Note: the PDK is modified. The flow below ran on IHP SG13G2 with a modified .lib file, in which the cells' delays, pin capacitances and power were randomly rescaled. The results are therefore not those of the original IHP SG13G2. The other PDK files (.lef, .gds, wire RC) are unchanged.

$ cat src/rtl/dpic_sram_arbiter.sv
// rtl/dpic_sram_arbiter.sv - round-robin arbiter sharing one DPIC_SRAM-style port between fetch (r0) and LSU (r1)
// One transaction in flight at a time; the response is routed back to the owner.
module dpic_sram_arbiter #(
  parameter int ADDR_WIDTH  = 32,
  parameter int DATA_WIDTH  = 32,
  parameter int WMASK_WIDTH = $clog2(DATA_WIDTH)
) (
  input  logic                   clk,
  input  logic                   rst,

  input  logic                   r0_req,
  input  logic [ADDR_WIDTH-1:0]  r0_addr,
  input  logic [WMASK_WIDTH-1:0] r0_wmask,
  input  logic [1:0]             r0_size,
  input  logic [DATA_WIDTH-1:0]  r0_wdata,
  output logic                   r0_ready,
  output logic                   r0_rvalid,
  output logic [DATA_WIDTH-1:0]  r0_rdata,

  input  logic                   r1_req,
  input  logic [ADDR_WIDTH-1:0]  r1_addr,
  input  logic [WMASK_WIDTH-1:0] r1_wmask,
  input  logic [1:0]             r1_size,
  input  logic [DATA_WIDTH-1:0]  r1_wdata,
  output logic                   r1_ready,
  output logic                   r1_rvalid,
  output logic [DATA_WIDTH-1:0]  r1_rdata,

  output logic                   mem_req,
  output logic [ADDR_WIDTH-1:0]  mem_addr,
  output logic [WMASK_WIDTH-1:0] mem_wmask,
  output logic [1:0]             mem_size,
  output logic [DATA_WIDTH-1:0]  mem_wdata,
  input  logic [DATA_WIDTH-1:0]  mem_rdata,
  input  logic                   mem_stall,
  input  logic                   mem_valid
);

  typedef enum logic {
    ST_IDLE = 1'b0,
    ST_WAIT = 1'b1
  } state_t;

  state_t state;
  state_t state_nxt;
  logic   owner;
  logic   last_grant;
  logic   is_write;

  logic                   any_req;
  logic                   winner;
  logic                   accept;
  logic [WMASK_WIDTH-1:0] win_wmask;
  logic [DATA_WIDTH-1:0]  resp_data;

  // On a tie the requester that did not win last time gets the port.
  always_comb begin
    any_req   = r0_req | r1_req;
    winner    = (r0_req & r1_req) ? ~last_grant : r1_req;
    win_wmask = winner ? r1_wmask : r0_wmask;
    resp_data = is_write ? '0 : mem_rdata;
  end

  always_comb begin
    state_nxt = state;
    accept    = 1'b0;
    mem_req   = 1'b0;
    mem_addr  = '0;
    mem_wmask = '0;
    mem_size  = '0;
    mem_wdata = '0;
    r0_ready  = 1'b0;
    r1_ready  = 1'b0;
    r0_rvalid = 1'b0;
    r1_rvalid = 1'b0;
    r0_rdata  = '0;
    r1_rdata  = '0;

    // Everything stays quiet under reset, which also drops any pending response.
    if (!rst) begin
      case (state)
        ST_IDLE: begin
          if (any_req) begin
            mem_req   = 1'b1;
            mem_addr  = winner ? r1_addr  : r0_addr;
            mem_wmask = win_wmask;
            mem_size  = winner ? r1_size  : r0_size;
            mem_wdata = winner ? r1_wdata : r0_wdata;
            if (!mem_stall) begin
              accept    = 1'b1;
              r0_ready  = ~winner;
              r1_ready  = winner;
              state_nxt = ST_WAIT;
            end
          end
        end
        ST_WAIT: begin
          if (mem_valid) begin
            r0_rvalid = ~owner;
            r1_rvalid = owner;
            r0_rdata  = owner ? '0 : resp_data;
            r1_rdata  = owner ? resp_data : '0;
            state_nxt = ST_IDLE;
          end
        end
        default: state_nxt = ST_IDLE;
      endcase
    end
  end

  always_ff @(posedge clk) begin
    if (rst) begin
      state      <= ST_IDLE;
      owner      <= 1'b0;
      last_grant <= 1'b1;
      is_write   <= 1'b0;
    end else begin
      state <= state_nxt;
      if (accept) begin
        owner      <= winner;
        last_grant <= winner;
        is_write   <= |win_wmask;
      end
    end
  end

endmodule

$ cat config.mk
export PLATFORM = ihp-sg13g2
export DESIGN_NAME = dpic_sram_arbiter
export DESIGN_NICKNAME = d
export VERILOG_FILES = /design/src/rtl/dpic_sram_arbiter.sv
export SDC_FILE = /design/constraint.sdc
export NUM_CORES = 1
export LEC_CHECK = 0
export BUFFER_PORTS_ARGS = -buffer_cell sg13g2_buf_2
export CAP_MARGIN = 0
export CORE_AREA = 20 20 108 155
export CTS_BUF_LIST = sg13g2_buf_4 sg13g2_buf_8
export DETAILED_ROUTE_END_ITERATION = 10
export DIE_AREA = 0 0 128 175
export GPL_TIMING_DRIVEN = 0
export LIB_FILES = /design/modified/sg13g2_stdcell_typ_1p20V_25C.lib
export MAX_ROUTING_LAYER = Metal4
export PLACE_DENSITY = 0.74
export SLEW_MARGIN = 15
export SYNTH_ARGS = -nofsm -noshare
export SYNTH_HDL_FRONTEND = slang
export SYNTH_SLANG_ARGS = --single-unit
$ cat constraint.sdc
create_clock -name clk -period 0.9 [get_ports clk]
set_input_delay 0.225 -clock clk [delete_from_list [all_inputs] [get_ports clk]]
set_output_delay 0.225 -clock clk [all_outputs]
set_load 0.005 [all_outputs]
$ cat ihp-sg13g2_excerpts/config.mk
# Excerpt of ihp-sg13g2/config.mk
# The design's config.mk overrides what is set with ?=.
export DONT_USE_CELLS += \
sg13g2_lgcp_1 \
sg13g2_sighold \
sg13g2_slgcp_1 \
sg13g2_dfrbp_2
export MIN_ROUTING_LAYER    ?= Metal2
export MAX_ROUTING_LAYER    ?= Metal5
$ cat ihp-sg13g2_excerpts/tech.lef
# Excerpt of ihp-sg13g2/lef/sg13g2_tech.lef
LAYER Metal2
  TYPE ROUTING ;
  DIRECTION VERTICAL ;
  PITCH 0.48 ;
  WIDTH 0.20 ;
END Metal2
LAYER Metal3
  TYPE ROUTING ;
  DIRECTION HORIZONTAL ;
  PITCH 0.42 ;
  WIDTH 0.20 ;
END Metal3
LAYER Metal4
  TYPE ROUTING ;
  DIRECTION VERTICAL ;
  PITCH 0.48 ;
  WIDTH 0.20 ;
END Metal4
LAYER Metal5
  TYPE ROUTING ;
  DIRECTION HORIZONTAL ;
  PITCH 0.42 ;
  WIDTH 0.20 ;
END Metal5
# Excerpt of ihp-sg13g2/lef/sg13g2_stdcell.lef
SITE CoreSite
  CLASS CORE ;
  SIZE 0.48 BY 3.78 ;
END CoreSite
$ cat ihp-sg13g2_excerpts/setRC.tcl
# Excerpt of ihp-sg13g2/setRC.tcl
# Resistance in kohm and capacitance in pF, per um of wire. Final timing uses extracted values instead.
set_layer_rc -layer Metal2 -resistance 2.53519E-03 -capacitance 1.69121E-04
set_layer_rc -layer Metal3 -resistance 1.54329E-03 -capacitance 1.82832E-04
set_layer_rc -layer Metal4 -resistance 6.31424E-04 -capacitance 1.66454E-04
set_layer_rc -layer Metal5 -resistance 6.84051E-04 -capacitance 8.57431E-05
set_wire_rc -signal -resistance 2.07259E-03 -capacitance 1.73072E-04
set_wire_rc -clock -resistance 2.48603E-03 -capacitance 1.44812E-04
$ cat ihp-sg13g2_excerpts/modified/cells.lib
/* Modified .lib (not the original IHP SG13G2 values) */
/* An excerpt, not the whole library; the values are the modified ones that the flow read. Cells:
   for some kinds of gate, the type with the most total area after synthesis (run 1). Some cells of
   the worst setup path after layout (run 1) are included. Some of that path's arcs have their delay
   table, with only the index points near the path's slews and loads. The other tables are samples,
   cut to their first index points. Other cells, attributes and tables are omitted. */
/* /design/modified/sg13g2_stdcell_typ_1p20V_25C.lib (modified) */
library (sg13g2_stdcell_typ_1p20V_25C) {
  delay_model : table_lookup;
  capacitive_load_unit (1,pf);
  leakage_power_unit : "1pW";
  time_unit : "1ns";
  voltage_unit : "1V";
  nom_voltage : 1.2;
  power_lut_template (POWER_7x7ds1) {
    variable_1 : input_transition_time;
    variable_2 : total_output_net_capacitance;
  }
  lu_table_template (TIMING_DELAY_7x7ds1) {
    variable_1 : input_net_transition;
    variable_2 : total_output_net_capacitance;
  }
  cell (sg13g2_a21oi_1) {
    area : 9.072;
    cell_leakage_power : 60.6728;
    pin (Y) {
      direction : "output";
      function : "!((A1*A2)+B1)";
      max_capacitance : 0.3;
      internal_power () {
        related_pin : "B1";
        rise_power (POWER_7x7ds1) {
          index_1 ("0.0186, 0.0966, 0.174");
          index_2 ("0.001, 0.0234, 0.039");
          values ( \
            "0.00418908, 0.00502489, 0.00494779", \
            "0.00407805, 0.00456002, 0.00464974", \
            "0.00436571, 0.00441702, 0.00452817" \
          );
        }
      }
    }
    pin (A1) {
      direction : "input";
      capacitance : 0.00334545;
    }
    pin (A2) {
      direction : "input";
      capacitance : 0.00338493;
    }
    pin (B1) {
      direction : "input";
      capacitance : 0.0031949;
    }
  }
  cell (sg13g2_a21oi_2) {
    area : 14.5152;
    pin (Y) {
      direction : "output";
      function : "!((A1*A2)+B1)";
      max_capacitance : 0.6;
      timing () {
        related_pin : "A1";
        timing_sense : negative_unate;
        timing_type : combinational;
        cell_rise (TIMING_DELAY_7x7ds1) {
          index_1 ("0.0186, 0.0966");
          index_2 ("0.001, 0.0468, 0.078");
          values ( \
            "0.0456774, 0.191016, 0.287832", \
            "0.0720088, 0.225656, 0.322963" \
          );
        }
      }
    }
    pin (A1) {
      direction : "input";
      capacitance : 0.00645247;
    }
    pin (A2) {
      direction : "input";
      capacitance : 0.00674911;
    }
    pin (B1) {
      direction : "input";
      capacitance : 0.00626052;
    }
  }
  cell (sg13g2_and2_1) {
    area : 9.072;
    cell_leakage_power : 89.4465;
    pin (X) {
      direction : "output";
      function : "(A*B)";
      max_capacitance : 0.3;
      timing () {
        related_pin : "B";
        timing_sense : positive_unate;
        timing_type : combinational;
        cell_rise (TIMING_DELAY_7x7ds1) {
          index_1 ("0.0186, 0.0966, 0.174");
          index_2 ("0.001, 0.0234, 0.039");
          values ( \
            "0.0892891, 0.176031, 0.230954", \
            "0.128245, 0.215982, 0.270976", \
            "0.154804, 0.244049, 0.299115" \
          );
        }
      }
    }
    pin (A) {
      direction : "input";
      capacitance : 0.00233916;
    }
    pin (B) {
      direction : "input";
      capacitance : 0.00233323;
    }
  }
  cell (sg13g2_buf_2) {
    area : 9.072;
    pin (X) {
      direction : "output";
      function : "A";
      max_capacitance : 0.6;
      timing () {
        related_pin : "A";
        timing_sense : positive_unate;
        timing_type : combinational;
        cell_rise (TIMING_DELAY_7x7ds1) {
          index_1 ("0.0186, 0.0966");
          index_2 ("0.001, 0.0468");
          values ( \
            "0.0381264, 0.0858174", \
            "0.0635857, 0.112012" \
          );
        }
      }
    }
    pin (A) {
      direction : "input";
      capacitance : 0.00230495;
    }
  }
  cell (sg13g2_buf_8) {
    area : 23.5872;
    cell_leakage_power : 457.175;
    pin (X) {
      direction : "output";
      function : "A";
      max_capacitance : 2.4;
      timing () {
        related_pin : "A";
        timing_sense : positive_unate;
        timing_type : combinational;
        cell_rise (TIMING_DELAY_7x7ds1) {
          index_1 ("0.0186, 0.0966");
          index_2 ("0.001, 0.1872");
          values ( \
            "0.0379919, 0.0875235", \
            "0.0637014, 0.114033" \
          );
        }
      }
    }
    pin (A) {
      direction : "input";
      capacitance : 0.00753789;
    }
  }
  cell (sg13g2_dfrbpq_1) {
    area : 48.9888;
    cell_leakage_power : 214.417;
    pin (Q) {
      direction : "output";
      function : "IQ";
      max_capacitance : 0.3;
    }
    pin (CLK) {
      direction : "input";
      capacitance : 0.00329592;
    }
    pin (D) {
      direction : "input";
      capacitance : 0.00168935;
    }
    pin (RESET_B) {
      direction : "input";
      capacitance : 0.00605313;
    }
    ff (IQ,IQN) {
      clear : "RESET_B'";
      clocked_on : "CLK";
      next_state : "D";
    }
  }
  cell (sg13g2_dfrbpq_2) {
    area : 50.8032;
    pin (Q) {
      direction : "output";
      function : "IQ";
      max_capacitance : 0.6;
      timing () {
        related_pin : "CLK";
        timing_sense : non_unate;
        timing_type : rising_edge;
        cell_fall (TIMING_DELAY_7x7ds1) {
          index_1 ("0.0186, 0.0966, 0.174");
          index_2 ("0.001, 0.0468");
          values ( \
            "0.188479, 0.258961", \
            "0.230941, 0.301342", \
            "0.259547, 0.329942" \
          );
        }
      }
    }
    pin (CLK) {
      direction : "input";
      capacitance : 0.00330708;
    }
    pin (D) {
      direction : "input";
      capacitance : 0.0016937;
    }
    pin (RESET_B) {
      direction : "input";
      capacitance : 0.00610556;
    }
    ff (IQ,IQN) {
      clear : "RESET_B'";
      clocked_on : "CLK";
      next_state : "D";
    }
  }
  cell (sg13g2_inv_1) {
    area : 5.4432;
    cell_leakage_power : 32.1316;
    pin (Y) {
      direction : "output";
      function : "!(A)";
      max_capacitance : 0.3;
      timing () {
        related_pin : "A";
        timing_sense : negative_unate;
        timing_type : combinational;
        cell_rise (TIMING_DELAY_7x7ds1) {
          index_1 ("0.0186, 0.0966, 0.174");
          index_2 ("0.001, 0.0234, 0.039");
          values ( \
            "0.0189195, 0.0781051, 0.117886", \
            "0.0366467, 0.117189, 0.158555", \
            "0.0455026, 0.148148, 0.194338" \
          );
        }
      }
    }
    pin (A) {
      direction : "input";
      capacitance : 0.00332624;
    }
  }
  cell (sg13g2_nand2_1) {
    area : 7.2576;
    cell_leakage_power : 44.6851;
    pin (Y) {
      direction : "output";
      function : "!(A*B)";
      max_capacitance : 0.3;
      internal_power () {
        related_pin : "B";
        rise_power (POWER_7x7ds1) {
          index_1 ("0.0186, 0.0966");
          index_2 ("0.001, 0.0234");
          values ( \
            "0.00260868, 0.00280599", \
            "0.00240467, 0.00262394" \
          );
        }
      }
    }
    pin (A) {
      direction : "input";
      capacitance : 0.00253962;
    }
    pin (B) {
      direction : "input";
      capacitance : 0.00262075;
    }
  }
  cell (sg13g2_nand2_2) {
    area : 10.8864;
    pin (Y) {
      direction : "output";
      function : "!(A*B)";
      max_capacitance : 0.6;
      timing () {
        related_pin : "A";
        timing_sense : negative_unate;
        timing_type : combinational;
        cell_rise (TIMING_DELAY_7x7ds1) {
          index_1 ("0.0186, 0.0966, 0.174");
          index_2 ("0.001, 0.0468");
          values ( \
            "0.0257604, 0.109233", \
            "0.0491046, 0.162984", \
            "0.060384, 0.205333" \
          );
        }
      }
      timing () {
        related_pin : "B";
        timing_sense : negative_unate;
        timing_type : combinational;
        cell_fall (TIMING_DELAY_7x7ds1) {
          index_1 ("0.0186, 0.0966, 0.174");
          index_2 ("0.001, 0.0468, 0.078");
          values ( \
            "0.0422601, 0.167813, 0.251593", \
            "0.0722679, 0.214393, 0.299075", \
            "0.0891151, 0.254146, 0.342665" \
          );
        }
      }
    }
    pin (A) {
      direction : "input";
      capacitance : 0.00492063;
    }
    pin (B) {
      direction : "input";
      capacitance : 0.00502755;
    }
  }
  cell (sg13g2_nor2_1) {
    area : 7.2576;
    cell_leakage_power : 48.9249;
    pin (Y) {
      direction : "output";
      function : "!(A+B)";
      max_capacitance : 0.3;
      timing () {
        related_pin : "A";
        timing_sense : negative_unate;
        timing_type : combinational;
        cell_rise (TIMING_DELAY_7x7ds1) {
          index_1 ("0.0186, 0.0966");
          index_2 ("0.001, 0.0234");
          values ( \
            "0.0285246, 0.117584", \
            "0.0446152, 0.138747" \
          );
        }
      }
      internal_power () {
        related_pin : "B";
        rise_power (POWER_7x7ds1) {
          index_1 ("0.0186, 0.0966");
          index_2 ("0.001, 0.0234, 0.039");
          values ( \
            "0.00371436, 0.0044091, 0.00441326", \
            "0.00357565, 0.00398791, 0.00404697" \
          );
        }
      }
    }
    pin (A) {
      direction : "input";
      capacitance : 0.00337515;
    }
    pin (B) {
      direction : "input";
      capacitance : 0.00324016;
    }
  }
  cell (sg13g2_o21ai_1) {
    area : 9.072;
    cell_leakage_power : 64.5864;
    pin (Y) {
      direction : "output";
      function : "!((A1+A2)*B1)";
      max_capacitance : 0.3;
      timing () {
        related_pin : "A1";
        timing_sense : negative_unate;
        timing_type : combinational;
        cell_rise (TIMING_DELAY_7x7ds1) {
          index_1 ("0.0186, 0.0966");
          index_2 ("0.001, 0.0234, 0.039");
          values ( \
            "0.0675099, 0.225863, 0.334294", \
            "0.0963018, 0.258592, 0.367309" \
          );
        }
      }
    }
    pin (A1) {
      direction : "input";
      capacitance : 0.003911;
    }
    pin (A2) {
      direction : "input";
      capacitance : 0.0038751;
    }
    pin (B1) {
      direction : "input";
      capacitance : 0.00372317;
    }
  }
  cell (sg13g2_or4_1) {
    area : 14.5152;
    cell_leakage_power : 54.608;
    pin (X) {
      direction : "output";
      function : "(A+B+C+D)";
      max_capacitance : 0.3;
      timing () {
        related_pin : "A";
        timing_sense : positive_unate;
        timing_type : combinational;
        cell_rise (TIMING_DELAY_7x7ds1) {
          index_1 ("0.0186, 0.0966");
          index_2 ("0.001, 0.0234, 0.039");
          values ( \
            "0.0587685, 0.119356, 0.157797", \
            "0.0962481, 0.156703, 0.195157" \
          );
        }
      }
    }
    pin (A) {
      direction : "input";
      capacitance : 0.00344184;
    }
    pin (B) {
      direction : "input";
      capacitance : 0.00332121;
    }
    pin (C) {
      direction : "input";
      capacitance : 0.00327764;
    }
    pin (D) {
      direction : "input";
      capacitance : 0.00316845;
    }
  }
  cell (sg13g2_tiehi) {
    area : 7.2576;
    cell_leakage_power : 45.2916;
    pin (L_HI) {
      direction : "output";
      function : "1";
    }
  }
}
The following results are with the modified .lib, not the original.
Word-level counts from Yosys, hierarchy flattened
Index checks and enable logic that the tools add are counted.

cells by class
  mux-type cells = 49
  bitwise operators = 6
  reduce and logical (&&, ||, !) cells = 1

operators by type and width
  cell                             count
  two-way mux 32 bit               17
  two-way mux 1 bit                23
  two-way mux 5 bit                4
  two-way mux 2 bit                4
  OR reduction 5 bit               1
  inverter 1 bit                   4
  case mux 1 bit (2 select lines)  1
  AND 1 bit                        1
  bitwise OR 1 bit                 1

word-level totals
  flip-flop bits (word level) = 4
  input bits = 180
  output and inout bits = 140

Logic depth before layout (Yosys ltp)
Gate-level depths: netlist (run 1).

  depth in word-level cells = 7
  mapped depth = 6
  depth with buffers taken out = 5

Worst setup path after synthesis (run 1)
Ideal clock, no wire load.

  path kind = input to output
  from = input r0_req
  to = output mem_wdata[23]
  arrival = 642 ps
  required time = 675 ps
  setup slack = 33 ps
  stages = 6
  path through = nand2_2 -> and2_1 -> buf_8 -> buf_8 -> nand2_1 -> a21oi_1

on the way
  longest elaborated chain between the ends = 6
  elaborated cells on any way between the ends = 7
  classes of those cells = mux: 5; bitwise: 2

RTL lines
  element                 line  text
  start: declaration      11    input logic r0_req,
  AND 1 bit               59    winner = (r0_req & r1_req) ? ~last_grant : r1_req;
  two-way mux 1 bit       59
  two-way mux 32 bit      88    mem_wdata = winner ? r1_wdata : r0_wdata;
  two-way mux 32 bit (*)  83    if (any_req) begin
  two-way mux 32 bit (*)  81    case (state)
  two-way mux 32 bit (*)  80    if (!rst) begin
  end: declaration        33    output logic [DATA_WIDTH-1:0] mem_wdata,

Mark *: on every way between the ends. The rest lies on a longest branch, timed or not.

Worst setup path after layout (run 1)
  from = register last_grant
  to = output mem_addr[7]

on the way
  longest elaborated chain between the ends = 6

RTL lines
  element                   line  text
  start: declaration        47    logic last_grant;
  start signal: assignment  121   last_grant <= winner;
  inverter 1 bit            59
  two-way mux 1 bit         59
  two-way mux 32 bit        85    mem_addr = winner ? r1_addr : r0_addr;
  two-way mux 32 bit        83
  two-way mux 32 bit        81
  two-way mux 32 bit        80
  end: declaration          30    output logic [ADDR_WIDTH-1:0] mem_addr,

Every way passes these cells.

Cells and area after synthesis (run 1), for the excerpt's cell types
instances and area
  cell type                      count  area (sq um)
  nand2_1                        145    1052.4
  a21oi_1                        73     662.3
  nor2_1                         66     479.0
  buf_8                          9      212.3
  dfrbpq_1                       4      196.0
  buf_2                          8      72.6
  inv_1                          6      32.7
  o21ai_1                        2      18.1
  or4_1                          1      14.5
  nand2_2                        1      10.9
  and2_1                         1      9.1
  tiehi                          1      7.3
  types not in the excerpt (12)  64     622.3
  all cells                      381    3389.3

Slew, load and delay along the final worst setup path (run 1)
Extracted parasitics: loads include the wires, and delays are computed at the effective capacitance, not at the whole load.

launch
  path kind = register to output
  clock arrival at the launching flip-flop = 0.1025 ns

arc by arc
  cell type  arc     edge in and out  wire delay to the input (ns)  input slew (ns)  fanout  load capacitance (pF)  arc delay (ns)
  dfrbpq_2   CLK->Q  rise->fall       0.0000                        0.0184           2       0.0157                 0.2109
  nand2_2    A->Y    fall->rise       0.0002                        0.0418           3       0.0115                 0.0539
  and2_1     B->X    rise->rise       0.0001                        0.0456           1       0.0118                 0.1447
  buf_8      A->X    rise->rise       0.0002                        0.0746           2       0.0209                 0.0618
  buf_16     A->X    rise->rise       0.0003                        0.0178           8       0.1000                 0.0508
  buf_8      A->X    rise->rise       0.0007                        0.0253           3       0.0344                 0.0490
  buf_16     A->X    rise->rise       0.0002                        0.0202           8       0.0550                 0.0457
  nand2_2    B->Y    rise->fall       0.0002                        0.0183           1       0.0146                 0.0793
  a21oi_2    A1->Y   fall->rise       0.0003                        0.0666           1       0.0076                 0.0834
  buf_2      A->X    rise->rise       0.0001                        0.0674           1       0.0100                 0.0635

at the end point
  arrival = 0.9478 ns
  required time = 0.6750 ns
  setup slack = -0.2728 ns

The following results are with the modified .lib, not the original.
==> results by group, run 1 <==
Detailed routing
  • Avg WL per Cell: ~35 microns
  • Routed Antenna Nets: 0
  • Pre-antenna DRT Iters: 4
  • Violation count after the first detailed-routing iteration: around 460
  • Vias/cell: 5.885
  • Vias: around 4,600
  • Drt total wl: about 28 mm
  • DRC viols: 0

Final layout
  • P&R area growth vs syn: 192.2%
  • Total Nets Final: 967
  • Share of layout cells above drive strength 1: roughly nine tenths
  • Cell Count, Final, Fillers Out: about 790
  • Ant diodes: 0
  • Most frequent cells in the layout: buf_2 (332), nand2_2 (128), a21oi_2 (67)
  • Filler cells: ~380
  • Leading cell type in the layout, fill and taps excluded: buf_2

Critical path
  • Slowest cell on crit path: dfrbpq_2
  • Delay-heaviest family, CP: simple AND/OR/NAND/NOR gates
  • CP Buf/Inv Count: 5
  • Kind of critical path: reg2out
  • WP data required: approximately 0.67 ns
  • CP Max Fanout: 8
  • CP Capture Type: output pin
  • CP Cell Sequence: nand2_2 -> and2_1 -> buf_8 -> buf_16 -> buf_8 -> buf_16 -> nand2_2 -> a21oi_2 -> buf_2
  • Slowest Stage Delay on Critical Path: 0.21 ns
  • Worst EP arrival: 0.95 ns
  • Setup slack, reg-to-reg: -0.07 ns
  • CP startpoint kind: flop

Logic synthesis
  • Yosys warns: 1
  • Synth Instances: about 380
  • Post-synthesis cell type count: 24
  • Post-synthesis cell area: ~3400 sq um
  • Avg Inst Size Synth: about 8.9 sq um
  • Number of synthesized register bits: 4
  • Seq/Total Area, Yosys: 5.782%

Timing
  • Slew HR: between 90 and 100%
  • Tcrit/Tclk final: 130.3%
  • WHS: 0.2841 ns
  • Fin crit period: ~1.2 ns
  • Max-fanout violation count: 0
  • Worst-Margin Slew: between 0.15 and 0.2 ns
  • Hold Fails Final Rpt: 0
  • Setup ws final: -0.2728 ns
  • Final setup fails: 141
  • Fmax: about 850 MHz
  • Clk_skew: between 0.001 and 0.0015 ns
  • Unrepaired setup endpoints after global routing: yes
  • Final Max Tran Viols: 0

Die
  • Die height: ~180 microns
  • Initial Utilization: between 20% and 30%
  • Total core area: approximately 12,000 sq um
  • Tap Cells: 0
  • Die Area: approximately 22,000 sq um
  • Rows: 35
  • Width of the die: about 130 microns
  • # IOs: 320

Clock network
  • Clock buffer depth: 2
  • CTS H-tree lvls: 1
  • Root Driver: buf_4
  • Clock sink total: 4
  • Worst skew pair latency: about 0.1 ns
  • # hold bufs at CTS: 0
  • CTS buffer count: 3
  • Worst-path clk slew: 0.02 ns
  • CTS tree: done

Min path
  • Worst Hold Class: in2reg

Placed design
  • Final HPWL DP: between 15 and 20 mm
  • PortBufs: around 320
  • Final RePlAce weighted congestion: ~0.85
  • Dpl cells: ~740

GRT
  • Grt total ovfl: 0
  • Global-route wire length before repair: 32.80 mm
  • Total Routing Usage GR: a little under a fifth
  • Largest net degree at the start of global routing: 9
  • Initial antenna violation count: 0
  • Number of global-route vias before repair: approximately 4,000

Outcome
  • Violated checks: negative setup slack
  • Outcome: finished, violations left

Power
  • PD cells: approximately 270 nW/um^2
  • Peak supply drop: between 8 and 9 mV
  • Leakage power: 171.6 nW

Flow run
  • Max Cap Viol: 0
-- cell families (layout without fill, tap and decap cells) --
| logic type | count (synthesis) | after routing | share of synthesized area, % |
|---|---|---|---|
| DFF | 4 | 4 | 5.782 |
| buffers and inverters | 41 | 442 | 14.72 |
| other | 1 | 4 | 0.2141 |
| and+or+nand+nor | 260 | 260 | 59.21 |
| AOI/OAI and AO/OA | 75 | 75 | 20.07 |
-- layout make-up --
cell class,instances,area (sq um),area share [%]
Timing Repair Buffer,399,4828,48.75
Multi-Input combinational cell,335,3848,38.86
Buffer,34,892.7,9.014
Sequential cell,4,199.6,2.015
Inverter,6,61.69,0.6229
Clock buffer,3,43.55,0.4397
Tie cell,4,29.03,0.2931
-- synthesized netlist by cell type, drive strengths merged --
| cell type | n | area, sq um |
|---|---|---|
| inv | 6 | 32.66 |
| nor4 | 2 | 21.77 |
| nand2b | 34 | 308.4 |
| tiehi | 1 | 7.258 |
| a21oi | 73 | 662.3 |
| buf | 35 | 466.3 |
| nor3 | 2 | 25.40 |
| nand3b | 1 | 12.70 |
| or4 | 1 | 14.52 |
| nand3 | 1 | 9.072 |
| dfrbpq | 4 | 196.0 |
| nor2 | 66 | 479.0 |
| or2 | 1 | 9.072 |
| nand2 | 146 | 1063 |
| and2 | 1 | 9.072 |
| nor2b | 1 | 9.072 |
| o21ai | 2 | 18.14 |
| or3 | 1 | 12.70 |
| nand4 | 3 | 32.66 |
-- where the power goes --
group	switching [W]	internal, W
sequential	0.0000110	0.000379
combinational	0.000816	0.00128
clock	0.0000551	0.000142
total	0.000882	0.00180
-- routing by layer --
layer	GRT usage, %	vias up	share of wire (%)	wire, microns
Metal5	-	-	0	0
Metal1	-	2016	-	-
Metal3	20.62	357	42	11800
Metal2	34.38	2247	48	13400
Metal4	0.5744	0	9.6	2661
-- path summary, 6_finish.rpt --
| path | endpoint | start | cells past startpoint |
|---|---|---|---|
| setup / recovery | mem_addr[7] | last_grant | 9 |
| hold / removal | owner | rst | 2 |
| setup reg to reg | is_write | last_grant | 9 |
| hold reg to reg | owner | owner | 2 |
-- through the flow --
stage	total power (W)	util, %	area, sq um	setup slack (ns)	setup TNS, ns
after global placement	0.001484	54.25	6305	-0.1556	-13.09
after global routing	0.002769	85.21	9903	-0.3195	-36.45
final	0.002681	85.21	9903	-0.2728	-30.21
after floorplan	0.0009302	-	3411	0.03302	0
after CTS	0.002326	76.63	8905	-0.2115	-21.88
after detailed placement	0.001557	56.32	6545	-0.4769	-38.84
-- sequential cells by signal, summed over array words and instances, names as in the netlist --
name	flops
last_grant	1
owner	1
state	1
is_write	1
-- repair_timing --
item	4_1_cts	5_1_grt
pin swaps	130	111
setup endpoints to repair	141	143
setup buffers	29	26
gates resized for setup	341	126
No activity file was read; power rests on OpenSTA's default activity.
==> run 2: changes to the inputs <==
- ABC_AREA: not set -> 1
- CORE_AREA: 20 20 108 155 -> 20 20 114 163
- DIE_AREA: 0 0 128 175 -> 0 0 134 183
- PLACE_DENSITY: 0.74 -> 0.7
- SLEW_MARGIN: 15 -> 20
The following results are with the modified .lib, not the original.
==> results by group, run 2 <==
Power
  • Int Pwr: ~0.0021 W
  • PD cells: about 300 nW/um^2
  • Clk pwr share: between 10% and 20%
  • Leakage power: approximately 230 nW
  • Peak supply drop: approximately 2.5 mV
  • Net Switching: a little under 0.001 W
  • Combinational share of power: between 70% and 80%
  • Part of the power in registers: roughly an eighth
  • Net switching fraction of the power: 32.45%

Logic synthesis
  • Post-synthesis mux area share: 0%
  • Post-synthesis cell area: roughly 3800 sq um
  • Main combinational cell family by area after synthesis: simple AND/OR/NAND/NOR gates
  • Yosys warns: 1
  • Avg Inst Size Synth: 9.749 sq um
  • Seq/Total Area, Yosys: 5.140%
  • Simple-gate share of the synthesized area: between 70% and 80%
  • Share of the synthesized area in the top cell type: approximately 28%
  • Number of synthesized register bits: 4
  • Yosys top cell by area: nor2_1
  • Dominant synthesized flop cell: dfrbpq_1
  • Compound-cell area share of the yosys netlist: less than 1%
  • Synth Instances: between 300 and 400
  • Most common cell in the netlist: nor2_1
  • XOR/XNOR Fraction of Synth Area: 0%
  • Synth cell count leaders: nor2_1 (149), nor3_1 (85), nor3_2 (60)
  • Top cells by area, synth: nor2_1 (28%), nor3_2 (26%), nor3_1 (20%)
  • Post-synthesis cell type count: 19

Clock network
  • CTS H-tree lvls: 1
  • Root Driver: buf_8
  • Worst-path clk slew: about 0.010 ns
  • Clock buffer depth: 2
  • Worst skew pair latency: approximately 0.080 ns
  • # hold bufs at CTS: 0
  • CTS buffer count: 3
  • Clock sink total: 4
  • CTS tree: done

GRT
  • Global-route wire length before repair: roughly 37 mm
  • Largest net degree at the start of global routing: 9
  • Number of global-route vias before repair: ~4,500
  • Total Routing Usage GR: roughly a fifth
  • Grt total ovfl: 0
  • Initial antenna violation count: 0

Timing
  • Max-fanout violation count: 0
  • Worst-Margin Slew: around 0.14 ns
  • Final Max Tran Viols: 0
  • Clk_skew: roughly 0.00041 ns
  • Final setup fails: roughly 140
  • Slew HR: approximately 95%
  • Setup TNS: -16.19 ns
  • Setup ws final: -0.1908 ns
  • Hold Fails Final Rpt: 0
  • Tcrit/Tclk final: 121.2%
  • Fin crit period: approximately 1.1 ns
  • Unrepaired setup endpoints after global routing: yes
  • Fmax: 916.7 MHz

Critical path
  • CP Cell Sequence: nor2b_2 -> nor2b_2 -> buf_16 -> inv_8 -> buf_2 -> buf_8 -> buf_16 -> buf_16 -> nor2_2 -> nor3_2 -> buf_2
  • CP Max Fanout: 8
  • Slowest cell on crit path: dfrbpq_2
  • CP Capture Type: output pin
  • Slowest Stage Delay on Critical Path: ~0.20 ns
  • Worst EP arrival: 0.87 ns
  • WP data required: between 0.6 and 0.7 ns
  • Delay-heaviest family, CP: buffers and inverters
  • CP startpoint kind: flop
  • CP Buf/Inv Count: 7
  • Most used cell, CP: buf_16
  • Kind of critical path: reg2out

Die
  • Width of the die: roughly 130 microns
  • Die height: around 180 microns
  • Tap Cells: 0
  • Die Area: between 20,000 and 25,000 sq um
  • Rows: 37
  • Total core area: 13,090 sq um
  • Initial Utilization: 29.12%
  • # IOs: 320

Detailed routing
  • Pre-antenna DRT Iters: 5
  • Avg WL per Cell: 36.41 microns
  • Violation count after the first detailed-routing iteration: ~550
  • Vias/cell: slightly below 6
  • Routed Antenna Nets: 0
  • Vias: approximately 4,800
  • DRC viols: 0
  • Drt total wl: a little under 30 mm

Min path
  • Worst Hold Class: in2reg

Flow run
  • Max Cap Viol: 0

Final layout
  • Post-layout util: between 70 and 80%
  • Leading cell type in the layout, fill and taps excluded: buf_2
  • Share of layout cells above drive strength 1: 79.75%
  • P&R area growth vs syn: 166.5%
  • Ant diodes: 0
  • Total Nets Final: approximately 1,000
  • Most frequent cells in the layout: buf_2 (339), nor3_2 (132), nor2_2 (83)

Placed design
  • Final HPWL DP: approximately 20 mm
  • Final RePlAce weighted congestion: ~0.88
  • PortBufs: about 320

Outcome
  • Violated checks: negative setup slack
  • Outcome: finished, violations left
run 2: cell types whose count changed after synthesis, moves of 8 or more:
cell	change
nor3_1	+84
nand2_1	-145
inv_1	+36
nor3_2	+59
nor2_1	+83
nand2b_1	-34
a21oi_1	-72
buf_1	+8
run 2: metal layers:
layer   routed length (microns)  share of wire (%)  GRT usage (%)  up-vias
Metal5                        0                  0              -        -
Metal3                    14390                 48          24.39      372
Metal1                        -                  -              -     2112
Metal2                    12520                 42          33.85     2299
Metal4                     2761                9.3         0.9791        0
run 2: worst register-to-register path, delay by kind of cell (launching register included):
kind	cells	stage delay, ns
buf+inv	7	0.33
flops	1	0.20
simple gates	4	0.22
run 2: path summary, 6_finish.rpt:
kind         startpoint           to  slack [ns]  cells after the start
max reg2reg  last_grant        owner       -0.01                     11
max          last_grant  mem_addr[6]       -0.19                     11
min           mem_valid        state        0.34                      4
min reg2reg       owner        owner        0.35                      2
run 2: cell families (layout without fill, tap and decap cells):
family / Yosys count / in the layout
other cells: 1 / 4
simple gates: 303 / 303
buf+inv: 81 / 502
compound gates: 2 / 2
flops: 4 / 4
run 2: what timing repair did:
item	CTS	global route
setup endpoints to repair	142	141
gates resized for setup	291	76
pin swaps	54	35
setup buffers	62	33
run 2: power by group through the flow:
stage / logic, W / registers [W] / clock network, W
final: 0.00231 / 0.000385 / 0.000353
after global routing: 0.00239 / 0.000387 / 0.000362
after global placement: 0.00119 / 0.000384 / 0
after detailed placement: 0.00126 / 0.000385 / 0
after CTS: 0.00198 / 0.000384 / 0.000352
after floorplan: 0.000582 / 0.000383 / 0
run 2: cell type report:
cell class                      instances  area [sq um]
Multi-Input combinational cell        305          3779
Tie cell                                4         29.03
Buffer                                 28         689.5
Fill cell                             468          2930
Sequential cell                         4         199.6
Clock buffer                            3         70.76
Timing Repair Buffer                  425          5108
Inverter                               46         284.9
run 2: metrics by stage:
step                      std cells  setup WS (ns)  total power [W]  instance area [sq um]  hold slack (ns)
after floorplan                 394        0.03014        0.0009649                   3834           0.2805
after global placement          713        -0.1888         0.001572                   6728           0.3223
after detailed placement        748        -0.5356         0.001650                   6982           0.3244
after CTS                       805        -0.1196         0.002712                   9542           0.2707
after global routing            815        -0.2263         0.003140                  10160           0.3510
final                           815        -0.1908         0.003053                  10160           0.3376
==> run 3: changes to the inputs <==
- CORE_AREA: 20 20 114 163 -> 20 20 106 151
- DIE_AREA: 0 0 134 183 -> 0 0 126 171
- PLACE_DENSITY: 0.7 -> 0.82
The following results are with the modified .lib, not the original.
==> results by group, run 3 (synthesized netlist as in run 2, its figures left out) <==
Outcome
  • Outcome: finished, violations left
  • Violated checks: negative setup slack

Final layout
  • Post-layout util: 91.61%
  • Cell Count, Final, Fillers Out: roughly 810
  • Total Nets Final: between 900 and 1,000
  • Share of layout cells above drive strength 1: between 70 and 80%
  • P&R area growth vs syn: 156.1%
  • Ant diodes: 0
  • Most frequent cells in the layout: buf_2 (338), nor3_2 (135), nor2_1 (82)
  • Filler cells: about 240
  • Leading cell type in the layout, fill and taps excluded: buf_2

Critical path
  • CP Max Fanout: 8
  • Kind of critical path: reg2out
  • Delay-heaviest family, CP: buffers and inverters
  • CP Capture Type: output pin
  • CP startpoint kind: flop
  • Worst r2r path cells: 10
  • Slowest Stage Delay on Critical Path: ~0.21 ns
  • WP data required: ~0.67 ns
  • Most used cell, CP: buf_8
  • CP Cell Sequence: nor2b_2 -> nor2b_2 -> buf_16 -> buf_1 -> buf_8 -> buf_8 -> buf_8 -> nor2_2 -> nor3_2 -> buf_2
  • Crit path from: last_grant
  • Reg2reg start: last_grant
  • CP Buf/Inv Count: 6
  • Slowest cell on crit path: dfrbpq_2
  • Cell depth of the worst setup path: 10
  • Worst EP arrival: 0.91 ns

Timing
  • Worst-Margin Slew: around 0.17 ns
  • Max-fanout violation count: 0
  • Clk_skew: about 0.0018 ns
  • Final setup fails: around 140
  • Slew HR: around 93%
  • Hold Fails Final Rpt: 0
  • Setup ws final: -0.2396 ns
  • Setup TNS: -24.37 ns
  • Fin crit period: ~1.1 ns
  • Fmax: between 800 and 900 MHz
  • Unrepaired setup endpoints after global routing: yes
  • Tcrit/Tclk final: 126.6%
  • Final Max Tran Viols: 0

Die
  • Tap Cells: 0
  • Initial Utilization: a little over a third
  • Total core area: approximately 11,000 sq um
  • # IOs: 320
  • Width of the die: ~130 microns
  • Die Area: approximately 22,000 sq um
  • Rows: 33
  • Die height: ~170 microns

GRT
  • Initial antenna violation count: 0
  • Number of global-route vias before repair: roughly 4,700
  • Total Routing Usage GR: between 20% and 30%
  • Largest net degree at the start of global routing: 9
  • Grt total ovfl: 0
  • Global-route wire length before repair: around 38 mm

Power
  • Net Switching: 0.001025 W
  • Int Pwr: 0.001814 W
  • Clk pwr share: under 10%
  • Leakage power: around 130 nW
  • Combinational share of power: between 70% and 80%
  • PD cells: a little under 300 nW/um^2
  • Peak supply drop: ~2.5 mV
  • Net switching fraction of the power: a little over a third
  • Part of the power in registers: between 10% and 20%

Placed design
  • Pre-CTS WS: -0.5097 ns
  • PortBufs: roughly 320
  • Dpl cells: approximately 750
  • Final HPWL DP: 19.35 mm
  • Final RePlAce weighted congestion: around 0.86

Detailed routing
  • Vias: 5,244
  • Routed Antenna Nets: 0
  • Violation count after the first detailed-routing iteration: approximately 550
  • Pre-antenna DRT Iters: 4
  • Avg WL per Cell: 39.45 microns
  • Drt total wl: 31.80 mm
  • Vias/cell: around 6.5
  • DRC viols: 0

Clock network
  • Clock buffer depth: 2
  • CTS H-tree lvls: 1
  • Worst skew pair latency: approximately 0.11 ns
  • CTS tree: done
  • # hold bufs at CTS: 0
  • Root Driver: buf_4
  • Clock sink total: 4
  • Worst-path clk slew: 0.02 ns
  • CTS buffer count: 3

Min path
  • Worst Hold Depth: 2
  • HP Start: rst
  • Worst Hold Class: in2reg

Flow run
  • Max Cap Viol: 0
-- run 3: changes by cell type in the layout (fill, tap and decap cells not counted), sizes merged --
cell / change
buf: -9
-- run 3: repair_timing --
action,in CTS,in global routing
setup buffers,48,18
pin swaps,51,38
resized for setup,238,91
endpoints found under the setup margin,142,140
-- run 3: power groups by stage --
| stage | logic (W) | clock network [W] | registers [W] |
|---|---|---|---|
| 4_1_cts | 0.00187 | 0.000194 | 0.000386 |
| 2_1_floorplan | 0.000582 | 0 | 0.000383 |
| 6_report | 0.00225 | 0.000205 | 0.000387 |
| 3_5_place_dp | 0.00126 | 0 | 0.000385 |
| 5_1_grt | 0.00231 | 0.000216 | 0.000387 |
| 3_3_place_gp | 0.00118 | 0 | 0.000384 |
-- run 3: layer usage --
layer	wire [microns]	vias up	global-route usage, %
Metal5	0	-	-
Metal4	4498	0	3.175
Metal3	13390	607	25.07
Metal2	13920	2544	41.41
Metal1	-	2093	-
-- run 3: metrics by stage --
step	cell area [sq um]	hold slack, ns	power (W)
final	9763	0.2544	0.002840
after global routing	9763	0.2525	0.002915
after CTS	9175	0.2463	0.002453
after detailed placement	6982	0.3330	0.001646
after global placement	6728	0.3180	0.001563
after floorplan	3834	0.2805	0.0009649
-- run 3: worst reg2reg max path, delay by kind of cell (launching register included) --
kind / cells / stage delay [ns]
buf+inv: 3 / 0.18
simple gates: 7 / 0.44
flops: 1 / 0.22
-- run 3: layout make-up --
type | count | area [sq um] | share of cell area [%]
multi-input combinational | 305 | 3750 | 38.41
inverter | 46 | 283.0 | 2.899
tie | 4 | 29.03 | 0.2973
sequential | 4 | 199.6 | 2.044
timing repair buffer | 414 | 4763 | 48.78
buffer | 30 | 694.9 | 7.118
clock buffer | 3 | 43.55 | 0.4460
-- run 3: worst paths after layout --
kind | end | slack [ns]
worst max-delay path | mem_addr[22] | -0.24
worst min-delay path | owner | 0.25
worst max register to register | is_write | -0.08
worst min register to register | is_write | 0.38
